--- src/rtl/sram_avn_responder.sv ---
// rtl/sram_avn_responder.sv - Avalon-MM responder posting writes through a FIFO to an async SRAM
// Reads drain all posted writes first, then run a timed output-enable cycle.

module sram_avn_fifo #(
  parameter int AW    = 19,
  parameter int DW    = 16,
  parameter int DEPTH = 4
) (
  input  logic          clk,
  input  logic          rst_n,
  input  logic          push,
  input  logic [AW-1:0] push_addr,
  input  logic [DW-1:0] push_data,
  input  logic          pop,
  output logic [AW-1:0] head_addr,
  output logic [DW-1:0] head_data,
  output logic          empty,
  output logic          full
);

  localparam int PW = $clog2(DEPTH);

  logic [AW+DW-1:0] mem [DEPTH];
  logic [PW-1:0]    wr_ptr;
  logic [PW-1:0]    rd_ptr;
  logic [PW:0]      count;

  assign full  = (count == (PW+1)'(DEPTH));
  assign empty = (count == '0);
  assign {head_addr, head_data} = mem[rd_ptr];

  // Storage needs no reset: pointers and count define what is valid.
  always_ff @(posedge clk) begin
    if (push) begin
      mem[wr_ptr] <= {push_addr, push_data};
    end
  end

  always_ff @(posedge clk or negedge rst_n) begin
    if (!rst_n) begin
      wr_ptr <= '0;
      rd_ptr <= '0;
      count  <= '0;
    end else begin
      if (push) begin
        wr_ptr <= wr_ptr + 1'b1;
      end
      if (pop) begin
        rd_ptr <= rd_ptr + 1'b1;
      end
      count <= count + (PW+1)'(push) - (PW+1)'(pop);
    end
  end

endmodule

module sram_avn_responder #(
  parameter int AVN_AW     = 19,
  parameter int AVN_DW     = 16,
  parameter int SRAM_AW    = 20,
  parameter int FIFO_DEPTH = 4,
  parameter int WR_CYCLES  = 2,
  parameter int RD_CYCLES  = 2
) (
  input  logic               clk,
  input  logic               rst_n,
  input  logic [AVN_AW-1:0]  avn_address,
  input  logic               avn_write,
  input  logic [AVN_DW-1:0]  avn_writedata,
  input  logic               avn_read,
  output logic [AVN_DW-1:0]  avn_readdata,
  output logic               avn_waitrequest,
  output logic [SRAM_AW-1:0] sram_addr,
  output logic [AVN_DW-1:0]  sram_dq_out,
  output logic               sram_dq_oe,
  input  logic [AVN_DW-1:0]  sram_dq_in,
  output logic               sram_ce_n,
  output logic               sram_oe_n,
  output logic               sram_we_n,
  output logic               sram_lb_n,
  output logic               sram_ub_n
);

  localparam int MAXC = (WR_CYCLES > RD_CYCLES) ? WR_CYCLES : RD_CYCLES;
  localparam int CW   = $clog2(MAXC) + 1;
  localparam logic [CW-1:0] WR_LAST = CW'(WR_CYCLES - 1);
  localparam logic [CW-1:0] RD_LAST = CW'(RD_CYCLES - 1);

  typedef enum logic [2:0] {
    S_IDLE,
    S_WRITE,
    S_WREC,
    S_READ,
    S_RD_RESP
  } state_t;

  state_t state_q;
  state_t state_d;
  logic [CW-1:0] cnt_q;
  logic [CW-1:0] cnt_d;

  logic              fifo_push;
  logic              fifo_pop;
  logic              fifo_empty;
  logic              fifo_full;
  logic [AVN_AW-1:0] fifo_head_addr;
  logic [AVN_DW-1:0] fifo_head_data;

  logic [SRAM_AW-1:0] addr_d;
  logic [AVN_DW-1:0]  dq_out_d;
  logic [AVN_DW-1:0]  rdata_d;
  logic               dq_oe_d;
  logic               ce_n_d;
  logic               oe_n_d;
  logic               we_n_d;

  function automatic logic [SRAM_AW-1:0] zext(input logic [AVN_AW-1:0] a);
    logic [SRAM_AW-1:0] r;
    r = '0;
    r[AVN_AW-1:0] = a;
    return r;
  endfunction

  // Fullness comes from the registered count, so a same-cycle pop never frees a slot.
  assign avn_waitrequest = (avn_write & fifo_full)
                         | (avn_read & (state_q != S_RD_RESP))
                         | (avn_write & avn_read);
  assign fifo_push = avn_write & ~avn_waitrequest;

  assign sram_lb_n = 1'b0;
  assign sram_ub_n = 1'b0;

  sram_avn_fifo #(
    .AW    (AVN_AW),
    .DW    (AVN_DW),
    .DEPTH (FIFO_DEPTH)
  ) u_fifo (
    .clk       (clk),
    .rst_n     (rst_n),
    .push      (fifo_push),
    .push_addr (avn_address),
    .push_data (avn_writedata),
    .pop       (fifo_pop),
    .head_addr (fifo_head_addr),
    .head_data (fifo_head_data),
    .empty     (fifo_empty),
    .full      (fifo_full)
  );

  always_ff @(posedge clk or negedge rst_n) begin
    if (!rst_n) begin
      state_q <= S_IDLE;
      cnt_q   <= '0;
    end else begin
      state_q <= state_d;
      cnt_q   <= cnt_d;
    end
  end

  // Posted writes always win over a waiting read, which keeps read-after-write order.
  always_comb begin
    state_d  = state_q;
    cnt_d    = cnt_q;
    fifo_pop = 1'b0;
    case (state_q)
      S_IDLE: begin
        if (!fifo_empty) begin
          fifo_pop = 1'b1;
          state_d  = S_WRITE;
          cnt_d    = '0;
        end else if (avn_read) begin
          state_d = S_READ;
          cnt_d   = '0;
        end
      end
      S_WRITE: begin
        if (cnt_q == WR_LAST) begin
          state_d = S_WREC;
        end else begin
          cnt_d = cnt_q + 1'b1;
        end
      end
      S_WREC: begin
        if (!fifo_empty) begin
          fifo_pop = 1'b1;
          state_d  = S_WRITE;
          cnt_d    = '0;
        end else begin
          state_d = S_IDLE;
        end
      end
      S_READ: begin
        if (cnt_q == RD_LAST) begin
          state_d = S_RD_RESP;
        end else begin
          cnt_d = cnt_q + 1'b1;
        end
      end
      S_RD_RESP: state_d = S_IDLE;
      default:   state_d = S_IDLE;
    endcase
  end

  always_comb begin
    addr_d   = sram_addr;
    dq_out_d = sram_dq_out;
    dq_oe_d  = sram_dq_oe;
    ce_n_d   = sram_ce_n;
    oe_n_d   = sram_oe_n;
    we_n_d   = sram_we_n;
    rdata_d  = avn_readdata;
    if (fifo_pop) begin
      addr_d   = zext(fifo_head_addr);
      dq_out_d = fifo_head_data;
      dq_oe_d  = 1'b1;
      ce_n_d   = 1'b0;
      oe_n_d   = 1'b1;
      we_n_d   = 1'b0;
    end else begin
      case (state_q)
        S_IDLE: begin
          if (state_d == S_READ) begin
            addr_d = zext(avn_address);
            ce_n_d = 1'b0;
            oe_n_d = 1'b0;
          end
        end
        S_WRITE: begin
          if (state_d == S_WREC) begin
            we_n_d = 1'b1;
          end
        end
        S_WREC: begin
          dq_oe_d = 1'b0;
          ce_n_d  = 1'b1;
        end
        S_READ: begin
          if (state_d == S_RD_RESP) begin
            rdata_d = sram_dq_in;
            oe_n_d  = 1'b1;
            ce_n_d  = 1'b1;
          end
        end
        default: ;
      endcase
    end
  end

  always_ff @(posedge clk or negedge rst_n) begin
    if (!rst_n) begin
      sram_addr    <= '0;
      sram_dq_out  <= '0;
      sram_dq_oe   <= 1'b0;
      sram_ce_n    <= 1'b1;
      sram_oe_n    <= 1'b1;
      sram_we_n    <= 1'b1;
      avn_readdata <= '0;
    end else begin
      sram_addr    <= addr_d;
      sram_dq_out  <= dq_out_d;
      sram_dq_oe   <= dq_oe_d;
      sram_ce_n    <= ce_n_d;
      sram_oe_n    <= oe_n_d;
      sram_we_n    <= we_n_d;
      avn_readdata <= rdata_d;
    end
  end

endmodule

--- config.mk ---
export PLATFORM = ihp-sg13g2
export DESIGN_NAME = sram_avn_responder
export DESIGN_NICKNAME = d
export VERILOG_FILES = /design/src/rtl/sram_avn_responder.sv
export SDC_FILE = /design/constraint.sdc
export NUM_CORES = 1
export LEC_CHECK = 0
export BUFFER_PORTS_ARGS = -buffer_cell sg13g2_buf_2
export CAP_MARGIN = 10
export CORE_MARGIN = 17
export CORE_UTILIZATION = 26
export CTS_BUF_LIST = sg13g2_buf_8
export DETAILED_ROUTE_END_ITERATION = 7
export PLACE_DENSITY_LB_ADDON = 0.08
export SYNTH_ARGS = -nofsm -noshare
export SYNTH_HDL_FRONTEND = slang
export SYNTH_SLANG_ARGS = --single-unit
--- constraint.sdc ---
create_clock -name clk -period 1.4 [get_ports clk]
set_clock_uncertainty 0.15 [all_clocks]
set_input_delay 0.14 -clock clk [delete_from_list [all_inputs] [get_ports clk]]
set_output_delay 0.14 -clock clk [all_outputs]
set_load 0.02 [all_outputs]
# Word-level counts from Yosys, hierarchy flattened
# Memory sizes are Yosys's and may differ from the RTL's.
# Cells that the tools add are included.
# Widths: inputs -> output; s select.
[op_classes] n_mux=29 bitwise=8 reduce_logical=18 eq_ne=14 n_mul=0 addsub=5 shifts=0 n_div=0 order_cmp=0
[ops] op="$mux 20" count=3
[ops] op="$mux 1" count=14
[ops] op="$eq 3x2->1 const B" count=4
[ops] op="$mux 3" count=4
[ops] op="$pmux 3 s4" count=1
[ops] op="$reduce_bool 2->1" count=5
[ops] op="$reduce_and 3->1" count=3
[ops] op="$mux 2" count=4
[ops] op="$add 2x1->2 const B" count=3
[ops] op="$eq 3x3->1 const B" count=2
[ops] op="$logic_not 3->1" count=2
[ops] op="$ne 3x2->1 const B" count=2
[ops] op="$ne 3x3->1 const B" count=2
[ops] op="$pmux 2 s3" count=1
[ops] op="$reduce_bool 3->1" count=2
[ops] op="$and 1x1->1" count=4
[ops] op="$ne 2x2->1 const B" count=2
[ops] op="$reduce_and 2->1" count=2
[ops] op="$reduce_and 4->1" count=1
[ops] op="$reduce_bool 4->1" count=1
[ops] op="$reduce_or 2->1" count=2
[ops] op="$add 3x1->3" count=1
[ops] op="$eq 3x1->1 const B" count=1
[ops] op="$pmux 1 s3" count=1
[ops] op="5 further kinds" count=7
[totals] memories=1 regBits=68 latch_bits=0 ramBits=140 wordCells=87 in_bits=55 rom_bits=0
[memory_table] name="u_fifo.mem" words=4 width=35 rd=1 rd_ports_with_merged_regs=0 write_ports=1 line_no="23" source="logic [AW+DW-1:0] mem [DEPTH];"

# Logic depth before layout (Yosys ltp)
# Gate-level depths: netlist of the first run.
[depth] depth_word=8 depth_mapped=9 depth_no_buf=4

# Cells and area by module
# A second synthesis of the first run with hierarchy kept.
[unflattened] cells_unflattened=563 hier_area_um2=17075.2
[modules_own_cells] mod="sram_avn_fifo" n_inst=1 seq_area_each_um2=7201.4 area_each_um2=12174.6 cells_per_inst=373
[modules_own_cells] mod="sram_avn_responder" n_inst=1 seq_area_each_um2=2939.3 area_each_um2=4900.6 cells_per_inst=190

# Worst setup path before layout of the first run
# No wires, ideal clock.
[synth_timing] kind="register to register" start="reg u_fifo.rd_ptr[0]" end="reg sram_addr[10]" path_stages_with_launch=6 path_slack_ns=0.196 n_path_buf=2 synth_period_minus_slack_ns=1.204 arrival_ns=0.934 cell_sequence="dfrbpq_1 > buf_4 > buf_2 > mux4_1 > a22oi_1 > nand2_1"
[synth_via] elab_chain_len=2
[synth_rtl] element="start, declared" line_no="25" source="logic [PW-1:0] rd_ptr;"
[synth_rtl] element="start signal, assigned" line_no="49" source="rd_ptr <= rd_ptr + 1'b1;"
[synth_rtl] element="$mem_v2 4x35"
[synth_rtl] element="$mux 20" line_no="212" source="if (fifo_pop) begin"
[synth_rtl] element="end signal, assigned" line_no="259" source="sram_addr <= addr_d;"
[synth_rtl] element="end, declared" line_no="73" source="output logic [SRAM_AW-1:0] sram_addr,"
# Every way passes these cells.
# A chain may end at the register's enable or synchronous reset.

# Worst setup path in the final report of the first run
[layout_timing] start="in avn_write" end="mem u_fifo.mem[3][31] in the netlist's numbering"
[layout_via] elab_chain_len=7
[layout_rtl] element="start, declared" line_no="68" source="input logic avn_write,"
[layout_rtl] element="$and 1x1->1" line_no="125" source="assign avn_waitrequest = (avn_write & fifo_full)"
[layout_rtl] element="$or 1x1->1" line_no="126" source="| (avn_read & (state_q != S_RD_RESP))"
[layout_rtl] element="$or 1x1->1" line_no="127" source="| (avn_write & avn_read);"
[layout_rtl] element="$not 1->1" line_no="128" source="assign fifo_push = avn_write & ~avn_waitrequest;"
[layout_rtl] element="$and 1x1->1 (*)" line_no="128"
[layout_rtl] element="$mux 1 (*)" line_no="34" source="if (push) begin"
[layout_rtl] element="$mux 1 (implied by the code) (*)" line_no="35" source="mem[wr_ptr] <= {push_addr, push_data};"
[layout_rtl] element="end, declared" line_no="23"
# Every way passes the cells marked *; elsewhere a longest branch is shown, timed or not.

==> impl_metrics.py, run 1 <==
metrics = {
    "outcome": {
        "status": "complete, no violations",
    },
    "logic_synthesis": {
        "syn_avg_cell_area_um2": 27.8,
        "ys_seq_elements": 207,
        "syn-instance-count": 602,
        "netlist_area_um2": 16700,
        "synthDistinctLibCells": 34,
        "yosys_warnings": 1,
        "ys_seq_area_share_pct": 60.7,
        "yosys.area.top_type": "dfrbpq_1",
        "yosys-top-cells-area": "dfrbpq_1 (61%), mux2_1 (19%), mux4_1 (8.0%), nand2_1 (2.0%), buf_16 (1.9%)",
        "yosysTopAreaCellShare_pct": 60.7,
    },
    "sta": {
        "maxSlewViolCount": 0,
        "drv_fanout": 0,
        "setup_tns_ns": 0,
        "period_needed_ns": 1.35,
        "rsz0062_at_grt": "false",
        "hold_violations": 0,
        "finalSetupViolCount": 0,
        "tightest_slew_ns": 0.298,
        "timing.fmax_mhz": 743,
        "period_share_pct": 96.2,
        "relSlewSlack_pct": 88.1,
    },
    "clocking": {
        "cts_root_buffer": "buf_8",
        "clkLatencyLatePin_ns": 0.27,
        "cts.sinks": 207,
        "cts_buffers": 31,
        "clk_pin_slew_ns": 0.03,
        "clockBufferDepth": 3,
        "cts_tree": "done",
        "htree_levels": 2,
    },
    "floorplan": {
        "taps": 0,
        "floorplan.initialDensity_pct": 26.5,
        "dieArea_um2": 82700,
        "core_um2": 63100,
        "die_x_um": 288,
        "fp.dieH_um": 288,
        "io_pins": 114,
        "rows": 66,
    },
    "power_and_ir_drop": {
        "p_per_area_nw_per_um2": 1130,
        "sequentialPowerShare_pct": 56.2,
        "p_int_mw": 17.9,
        "swShare_pct": 22.9,
        "p_sw_mw": 5.31,
        "leakage_nw": 2800,
        "vdd_ir_drop_max_uv": 7770,
        "clockPowerShare_pct": 13.9,
        "power_frac_comb_pct": 29.9,
        "p_total_mw": 23.2,
    },
    "route": {
        "drc_errors": 0,
        "wirelength_um": 32000,
        "metal3_length_um": 15600,
        "routedWlPerCell_um": 32.8,
        "via_per_inst": 5.61,
        "drtIter0Drc": 172,
        "dr.pass1.iters": 4,
        "dr_wl_metal4_um": 72,
        "via_count": 5462,
        "antenna_left": 0,
        "metal2_length_um": 16300,
    },
    "finish": {
        "layout-drive-gt1-share_pct": 20.6,
        "nets": 1028,
        "seq_area_um2": 10100,
        "mostFrequentLayoutCells": "dfrbpq_1 (207), mux2_1 (174), tiehi (140), buf_2 (132), dlygate4sd3_1 (53)",
        "multiInputGateArea_um2": 5730,
        "syn_to_final_growth_pct": 23.2,
        "final_common_cell": "dfrbpq_1",
        "n_antenna_cell": 0,
        "finish.utilization_pct": 32.6,
        "fin_cells": 974,
        "fin_area_um2": 20600,
        "n_fill_cell": 3976,
    },
    "worst_setup_path": {
        "critPathKind": "in -> reg",
        "cp_common_cell": "buf_8",
        "r2r_cells": 6,
        "cp.arrival_ns": 1.34,
        "cp_num_cells": 8,
        "cp_max_fo": 8,
        "critPathLaunchType": "primary input",
        "cpLargestDelayFamily": "buffers and inverters",
        "end_kind": "flip-flop",
        "slowest_stage": "dlygate4sd3_1",
        "crit_required_ns": 1.40,
        "cp_cell_sequence": "dlygate4sd3_1, buf_2, nand2b_2, a21oi_2, and3_1, buf_8, buf_8, mux2_1",
        "cp_num_buf_inv": 4,
        "cp_slowest_stage_delay_ns": 0.35,
    },
    "placement": {
        "place_hpwl_um": 24000,
        "port_buffers": 110,
        "place_area_um2": 18900,
        "gp_congestion": 0.491,
        "dp.cells": 883,
    },
    "global_route": {
        "gr-total-overflow": 0,
        "grt_pass1_vias": 6397,
        "grtUsagemetal3_pct": 8.91,
        "gr-usage-metal2_pct": 11.6,
        "grt_pass1_wl_um": 48300,
        "grt_usage_pct": 5.07,
        "global_route.usage.metal4_pct": 0,
        "antenna_found_initial": 0,
        "grt_max_degree": 9,
        "globalRoute.busiestLayer": "Metal2",
    },
    "min_path": {
        "hold_path_class": "in -> reg",
        "whs_path_depth": 4,
    },
    "job": {
        "maxCapViolations": 0,
    },
}
## synthesized netlist by cell type
| master | n |
|---|---|
| dfrbpq_1 | 207 |
| mux2_1 | 174 |
| nand2_1 | 47 |
| mux4_1 | 35 |
| a22oi_1 | 21 |
| buf_2 | 13 |
| buf_4 | 10 |
| nor2_1 | 10 |
| buf_1 | 9 |
| a21oi_1 | 8 |
| buf_16 | 7 |
| buf_8 | 7 |
| nor2b_1 | 7 |
| nor3_1 | 7 |
| o21ai_1 | 6 |
| nand2b_1 | 4 |
| or2_1 | 4 |
| a21o_1 | 3 |
| inv_1 | 3 |
| nand3b_1 | 3 |
| and2_1 | 2 |
| xnor2_1 | 2 |
| xor2_1 | 2 |
| a21oi_2 | 1 |
| a221oi_1 | 1 |
| and3_1 | 1 |
| and4_1 | 1 |
| nand2b_2 | 1 |
| nand3_1 | 1 |
| nor2_2 | 1 |
| nor2b_2 | 1 |
| or3_1 | 1 |
| tiehi | 1 |
| tielo | 1 |
## power by group through the flow
stage	clock network [mW]	registers [mW]	logic (mW)
3_5_place_dp	0	13.1	6.92
4_1_cts	3.35	13.1	7.08
3_3_place_gp	0	13.1	6.93
2_1_floorplan	0	13.1	4.66
6_report	3.23	13.0	6.93
5_1_grt	3.57	13.3	7.57
## metal layers
| metal | part of all wire (%) | vias up |
|---|---|---|
| Metal3 | 49 | 18 |
| Metal2 | 51 | 2458 |
| Metal5 | 0 | - |
| Metal1 | - | 2986 |
| Metal4 | 0.23 | 0 |
## final cells by class
| class | count | area share, % |
|---|---|---|
| clock buffers | 33 | 3.78 |
| clock inverters | 1 | 0.0264 |
| inverters | 3 | 0.0793 |
| multi-input cells | 344 | 27.8 |
| flip-flops and latches | 207 | 49.2 |
| tie cells | 143 | 5.04 |
| repair buffers | 243 | 14.0 |
## per-stage QoR
step | hold WS [ns] | setup WS [ns]
CTS | 0.0219 | 0.0307
finish | 0.0551 | 0.0538
detailed placement | 0.125 | 0.0383
floorplan | 0.0870 | 0.196
global route | 0.0322 | 0.00621
global placement | 0.122 | 0.0531
## path summary, 6_finish.rpt
kind / start / endpoint / slack (ns)
max reg2reg: u_fifo.count[0] / sram_addr[3] / 0.08
min reg2reg: sram_addr[3] / sram_addr[3] / 0.13
max: avn_write / u_fifo.mem[3][31] / 0.05
min in group asynchronous: rst_n / u_fifo.count[0] / 0.34
max in group asynchronous: rst_n / avn_readdata[12] / 0.34
min: avn_read / state_q[1] / 0.06
## cell families after synthesis
| kind of cell | share of synthesized area, % |
|---|---|
| other | 0.0869 |
| XOR/XNOR | 0.347 |
| AO/OA/AOI/OAI | 2.53 |
| multiplexers | 26.9 |
| buffers and inverters | 4.95 |
| AND/OR/NAND/NOR | 4.53 |
| flip-flops | 60.7 |
## flip-flops by register name, indices dropped and copies added, names as in the netlist, 2 cells and up
name and flops:
cnt_q 2, state_q 3, u_fifo.count 3, u_fifo.wr_ptr 2, sram_addr 19, avn_readdata 16
sram_dq_out 16, u_fifo.rd_ptr 2, u_fifo.mem 140
## tightest hold or removal path: stages
cell and delay [ns]:
buf_2 0.08, buf_1 0.11, nand2_1 0.05, a221oi_1 0.06
## what timing repair did
| item | 4_1_cts | 5_1_grt |
|---|---|---|
| setup buffers | 0 | 4 |
| gates resized for setup | 0 | 3 |
| endpoints found under the setup margin | 0 | 71 |
| hold buffers | 53 | 0 |
| hold endpoints to repair | 177 | 0 |
Power figures use the tool's default switching activity.
==> inputs of run 2 (changes only) <==
--- a/constraint.sdc
+++ b/constraint.sdc
@@ -4,2 +4,2 @@
 set_output_delay 0.14 -clock clk [all_outputs]
-set_load 0.02 [all_outputs]
+set_load 0.1 [all_outputs]
==> run 2 against run 1 <==
Non-clock buffer count unchanged. Combinational power increased by 30%. Worst setup slack got worse by 0.00071 ns. Critical path depth unchanged. Sequential share of layout area about the same. Maximum frequency about the same. Global-route usage unchanged. Die area unchanged. First-iteration DRC count increased by 1.2%. Total power increased by 9.1%. Via count increased by 0.13%. Largest power group unchanged.
==> impl_metrics.py, run 2 (same netlist as run 1, synthesis figures left out) <==
metrics = {
    "worst_setup_path": {
        "crit_required_ns": 1.40,
        "cp_common_cell": "buf_8",
        "cp_num_buf_inv": 4,
        "r2r-start": "u_fifo.count[0]",
        "critPathKind": "in -> reg",
        "r2r_end": "sram_addr[3]",
        "critPathLaunchType": "primary input",
        "cp_max_fo": 8,
        "cp.arrival_ns": 1.34,
        "end_kind": "flip-flop",
        "slowest_stage": "dlygate4sd3_1",
        "cp_slowest_stage_delay_ns": 0.35,
        "cpLargestDelayFamily": "buffers and inverters",
        "r2r_cells": 6,
        "reg2reg_slack_ns": 0.07,
        "cp_cell_sequence": "dlygate4sd3_1, buf_2, nand2b_2, a21oi_2, and3_1, buf_8, buf_8, mux2_1",
    },
    "placement": {
        "gp_congestion": 0.491,
        "preCtsSetupSlack_ns": 0.0383,
        "place_area_um2": 18900,
        "port_buffers": 110,
        "place_hpwl_um": 24000,
        "dp.cells": 883,
    },
    "sta": {
        "drv_fanout": 0,
        "timing.fmax_mhz": 742,
        "worst_slack_ns": 0.0531,
        "timing.hold.ws_ns": 0.0551,
        "setup_tns_ns": 0,
        "hold_violations": 0,
        "relSlewSlack_pct": 88.4,
        "period_needed_ns": 1.35,
        "period_share_pct": 96.2,
        "finalSetupViolCount": 0,
        "rsz0062_at_grt": "false",
        "maxSlewViolCount": 0,
        "tightest_slew_ns": 0.292,
    },
    "clocking": {
        "htree_levels": 2,
        "clk_pin_slew_ns": 0.03,
        "clockBufferDepth": 3,
        "cts_root_buffer": "buf_8",
        "cts.sinks": 207,
        "clkLatencyLatePin_ns": 0.27,
        "cts_tree": "done",
        "cts_buffers": 31,
    },
    "min_path": {
        "hold-path-endpoint": "state_q[1]",
        "whs_path_depth": 4,
        "hold_path_class": "in -> reg",
        "hold_start": "avn_read",
    },
    "finish": {
        "nets": 1028,
        "n_antenna_cell": 0,
        "largestRegisters": "u_fifo.mem x140, sram_addr x19",
        "fin_cells": 974,
        "mostFrequentLayoutCells": "dfrbpq_1 (207), mux2_1 (174), tiehi (140), buf_2 (131), dlygate4sd3_1 (53)",
        "largest_register_ffs": 140,
        "layout-drive-gt1-share_pct": 20.6,
        "final_common_cell": "dfrbpq_1",
        "syn_to_final_growth_pct": 23.3,
        "fin_area_um2": 20600,
        "multiInputGateArea_um2": 5730,
        "seq_area_um2": 10100,
        "finish.utilization_pct": 32.6,
        "n_fill_cell": 3976,
        "regMostFlops": "u_fifo.mem",
    },
    "power_and_ir_drop": {
        "leakage_nw": 2800,
        "vdd_ir_drop_max_uv": 9140,
        "p_total_mw": 25.3,
        "p_per_area_nw_per_um2": 1230,
    },
    "global_route": {
        "grt_pass1_wl_um": 48300,
        "grt_pass1_vias": 6397,
        "grt_max_degree": 9,
        "grt_usage_pct": 5.07,
        "antenna_found_initial": 0,
        "gr-total-overflow": 0,
    },
    "route": {
        "via_per_inst": 5.61,
        "antenna_left": 0,
        "routedWlPerCell_um": 32.8,
        "dr.pass1.iters": 4,
        "drtIter0Drc": 174,
        "wirelength_um": 32000,
        "via_count": 5469,
        "drc_errors": 0,
    },
    "floorplan": {
        "dieArea_um2": 82700,
        "fp.dieH_um": 288,
        "die_x_um": 288,
        "taps": 0,
        "core_um2": 63100,
        "rows": 66,
        "floorplan.initialDensity_pct": 26.5,
        "io_pins": 114,
    },
    "job": {
        "maxCapViolations": 0,
    },
    "outcome": {
        "status": "complete, no violations",
    },
}
run 2: cell count changes in the layout (fill, tap and decap cells not counted):
| cell | previous run | this run |
|---|---|---|
| buf_2 | 132 | 131 |
| buf_4 | 13 | 14 |
run 2: cell type report:
class	count	area share, %
Tie cell	143	5.04
Timing Repair Buffer	243	14.0
Clock inverter	1	0.0264
Multi-Input combinational cell	344	27.8
Inverter	3	0.0793
Sequential cell	207	49.2
Clock buffer	33	3.78
run 2: worst max-delay path by stage:
stage / startpoint / end / cells after the start
5_1_grt: avn_write / u_fifo.mem[2][5] / 8
4_1_cts: avn_write / u_fifo.mem[1][4] / 8
3_3_place_gp: avn_read / u_fifo.mem[3][17] / 7
6_report: avn_write / u_fifo.mem[3][31] / 8
3_5_place_dp: avn_read / u_fifo.mem[1][7] / 7
2_1_floorplan: state_q[1] / avn_waitrequest / 5
run 2: repair_timing:
| action | CTS | global route |
|---|---|---|
| hold buffers | 53 | 0 |
| gates resized for setup | 0 | 4 |
| endpoints found under the hold margin | 177 | 0 |
| setup buffers | 0 | 4 |
| setup endpoints to repair | 0 | 72 |
run 2: worst reg2reg max path: stages, from the launching register on:
cell and delay [ns]:
dfrbpq_1 0.19, or3_1 0.23, nor3_1 0.15, buf_2 0.17, buf_4 0.16, a22oi_1 0.10, nand2_1 0.05
run 2: power breakdown:
group	switching (mW)	total (mW)	internal [mW]
clock network	1.49	3.23	1.74
logic	4.91	9.04	4.13
registers	0.997	13.0	12.0
run 2: metal layers:
layer / routed length (um) / global-route usage (%)
Metal5: 0 / 0
Metal4: 72 / 0
Metal3: 15600 / 8.91
Metal2: 16300 / 11.6
==> inputs of run 3 (changes only) <==
Settings changed: CORE_MARGIN 17 to 20.
==> run 3 against run 2 <==
Clock-buffer cell count did not move. Sequential share of layout area barely moved. Global-route usage about the same. Maximum frequency grew 1.3%. Sequential power about the same. Sequential cell count stayed put. Worst setup slack improved by 0.018 ns. Cell count up 0.41%. Critical path type is now reg -> reg. Largest cell class unchanged. Highest routed layer unchanged.
==> impl_metrics.py, run 3 (same netlist as run 1, synthesis figures left out) <==
metrics = {
    "sta": {
        "rsz0062_at_grt": "false",
        "worst_slack_ns": 0.0707,
        "period_needed_ns": 1.33,
        "period_share_pct": 94.9,
        "drv_fanout": 0,
        "relSlewSlack_pct": 88.5,
        "timing.fmax_mhz": 752,
        "hold_violations": 0,
        "finalSetupViolCount": 0,
        "maxSlewViolCount": 0,
        "setup_tns_ns": 0,
        "tightest_slew_ns": 0.288,
    },
    "clocking": {
        "cts_buffers": 31,
        "clk_pin_slew_ns": 0.04,
        "clockBufferDepth": 3,
        "cts.sinks": 207,
        "clkLatencyLatePin_ns": 0.28,
        "htree_levels": 2,
        "cts_root_buffer": "buf_8",
        "cts_tree": "done",
    },
    "route": {
        "metal2_length_um": 16200,
        "metal3_length_um": 16900,
        "via_per_inst": 5.66,
        "drtIter0Drc": 147,
        "antenna_left": 0,
        "routedWlPerCell_um": 33.9,
        "dr.pass1.iters": 4,
        "wirelength_um": 33100,
        "dr_wl_metal4_um": 73,
        "drc_errors": 0,
        "via_count": 5532,
    },
    "global_route": {
        "antenna_found_initial": 0,
        "gr-total-overflow": 0,
        "grt_pass1_wl_um": 49200,
        "grt_max_degree": 9,
        "grt_pass1_vias": 6361,
        "grt_usage_pct": 5.02,
    },
    "floorplan": {
        "floorplan.initialDensity_pct": 26.5,
        "rows": 66,
        "core_um2": 63100,
        "die_x_um": 294,
        "fp.dieH_um": 294,
        "dieArea_um2": 86200,
        "taps": 0,
        "io_pins": 114,
    },
    "min_path": {
        "hold_path_class": "in -> reg",
        "hold_start": "avn_write",
    },
    "power_and_ir_drop": {
        "power_frac_comb_pct": 35.8,
        "clockPowerShare_pct": 12.8,
        "swShare_pct": 29.6,
        "vdd_ir_drop_max_uv": 8950,
        "p_per_area_nw_per_um2": 1230,
        "p_int_mw": 17.8,
        "p_sw_mw": 7.49,
        "sequentialPowerShare_pct": 51.4,
        "leakage_nw": 2800,
    },
    "finish": {
        "nets": 1032,
        "regMostFlops": "u_fifo.mem",
        "n_antenna_cell": 0,
        "mostFrequentLayoutCells": "dfrbpq_1 (204), mux2_1 (174), tiehi (140), buf_2 (128), dlygate4sd3_1 (54)",
        "seq_area_um2": 10100,
        "largestRegisters": "u_fifo.mem x140, sram_addr x19",
        "syn_to_final_growth_pct": 23.3,
        "layout-drive-gt1-share_pct": 20.6,
        "largest_register_ffs": 140,
        "final_common_cell": "dfrbpq_1",
        "multiInputGateArea_um2": 5740,
        "n_fill_cell": 3963,
    },
    "worst_setup_path": {
        "cp_max_fo": 8,
        "crit_required_ns": 1.40,
        "end_kind": "flip-flop",
        "r2r-start": "u_fifo.count[0]",
        "critPathLaunchType": "flip-flop",
        "cp.arrival_ns": 1.33,
        "crit_start": "u_fifo.count[0]",
        "critPathKind": "reg -> reg",
    },
    "placement": {
        "gp_congestion": 0.490,
        "port_buffers": 110,
        "place_hpwl_um": 24900,
        "preCtsSetupSlack_ns": 0.00193,
    },
    "outcome": {
        "status": "complete, no violations",
    },
    "job": {
        "maxCapViolations": 0,
    },
}
==> run 3: cell types whose count changed in the layout (fill, tap and decap cells not counted) <==
cell | before | now
buf_1 | 26 | 35
buf_2 | 131 | 128
buf_8 | 52 | 49
dfrbpq_1 | 207 | 204
dfrbpq_2 | 0 | 3
nor2_1 | 10 | 8
nor2_2 | 1 | 3
dlygate4sd3_1 | 53 | 54
nand2_1 | 47 | 46
nand2_2 | 0 | 1
==> run 3: worst max-delay path, stage by stage, from the launching register on <==
cell and delay [ns]:
dfrbpq_2 0.21, or3_1 0.22, nor3_1 0.13, buf_2 0.16, buf_4 0.15, a22oi_1 0.12, nand2_1 0.06
==> run 3: timing repair <==
action,CTS,global route
pin swaps,0,2
cloned,0,0
hold buffers,54,0
hold endpoints to repair,176,0
setup buffers,0,2
gates resized for setup,2,9
setup endpoints to repair,1,74
==> run 3: area by class of cell <==
type / count / share of cell area (%)
flip-flops and latches: 207 / 49.3
multi-input cells: 344 / 27.9
repair buffers: 247 / 14.0
tie cells: 143 / 5.04
clock buffers: 33 / 3.78
inverters: 3 / 0.0793
clock inverters: 1 / 0.0264
==> run 3: power groups by stage <==
stage | sequential, mW | clock, mW | combinational, mW
finish | 13.0 | 3.24 | 9.06
global route | 13.3 | 3.57 | 9.67
CTS | 13.1 | 3.35 | 9.19
detailed placement | 13.2 | 0 | 9.05
global placement | 13.1 | 0 | 9.01
floorplan | 15.1 | 0 | 4.79
==> run 3: routing by layer <==
layer | global-route usage [%] | vias up | share of wire (%)
Metal5 | 0 | - | 0
Metal4 | 0 | 0 | 0.22
Metal1 | - | 3001 | -
Metal2 | 11.0 | 2505 | 49
Metal3 | 9.27 | 26 | 51
==> run 3: final timing paths <==
kind,end,slack (ns),cells past startpoint
hold / removal,u_fifo.count[0],0.04,5
setup reg to reg,sram_addr[5],0.07,6
min in group asynchronous,sram_addr[13],0.35,2
max in group asynchronous,sram_addr[3],0.28,4
hold reg to reg,sram_addr[4],0.13,2
setup / recovery,sram_addr[5],0.07,6
==> run 3: stage by stage <==
| step | cell area (um^2) | total power, mW | utilization (%) | hold WS, ns | std cells |
|---|---|---|---|---|---|
| 6_report | 20600 | 25.3 | 32.6 | 0.0375 | 978 |
| 5_1_grt | 20600 | 26.5 | 32.6 | 0.0241 | 978 |
| 4_1_cts | 20600 | 25.6 | 32.6 | 0.0129 | 976 |
| 3_5_place_dp | 18900 | 22.2 | 29.9 | 0.125 | 888 |
| 3_3_place_gp | 18900 | 22.1 | 29.9 | 0.121 | 888 |
| 2_1_floorplan | 17700 | 19.9 | - | 0.0870 | 743 |
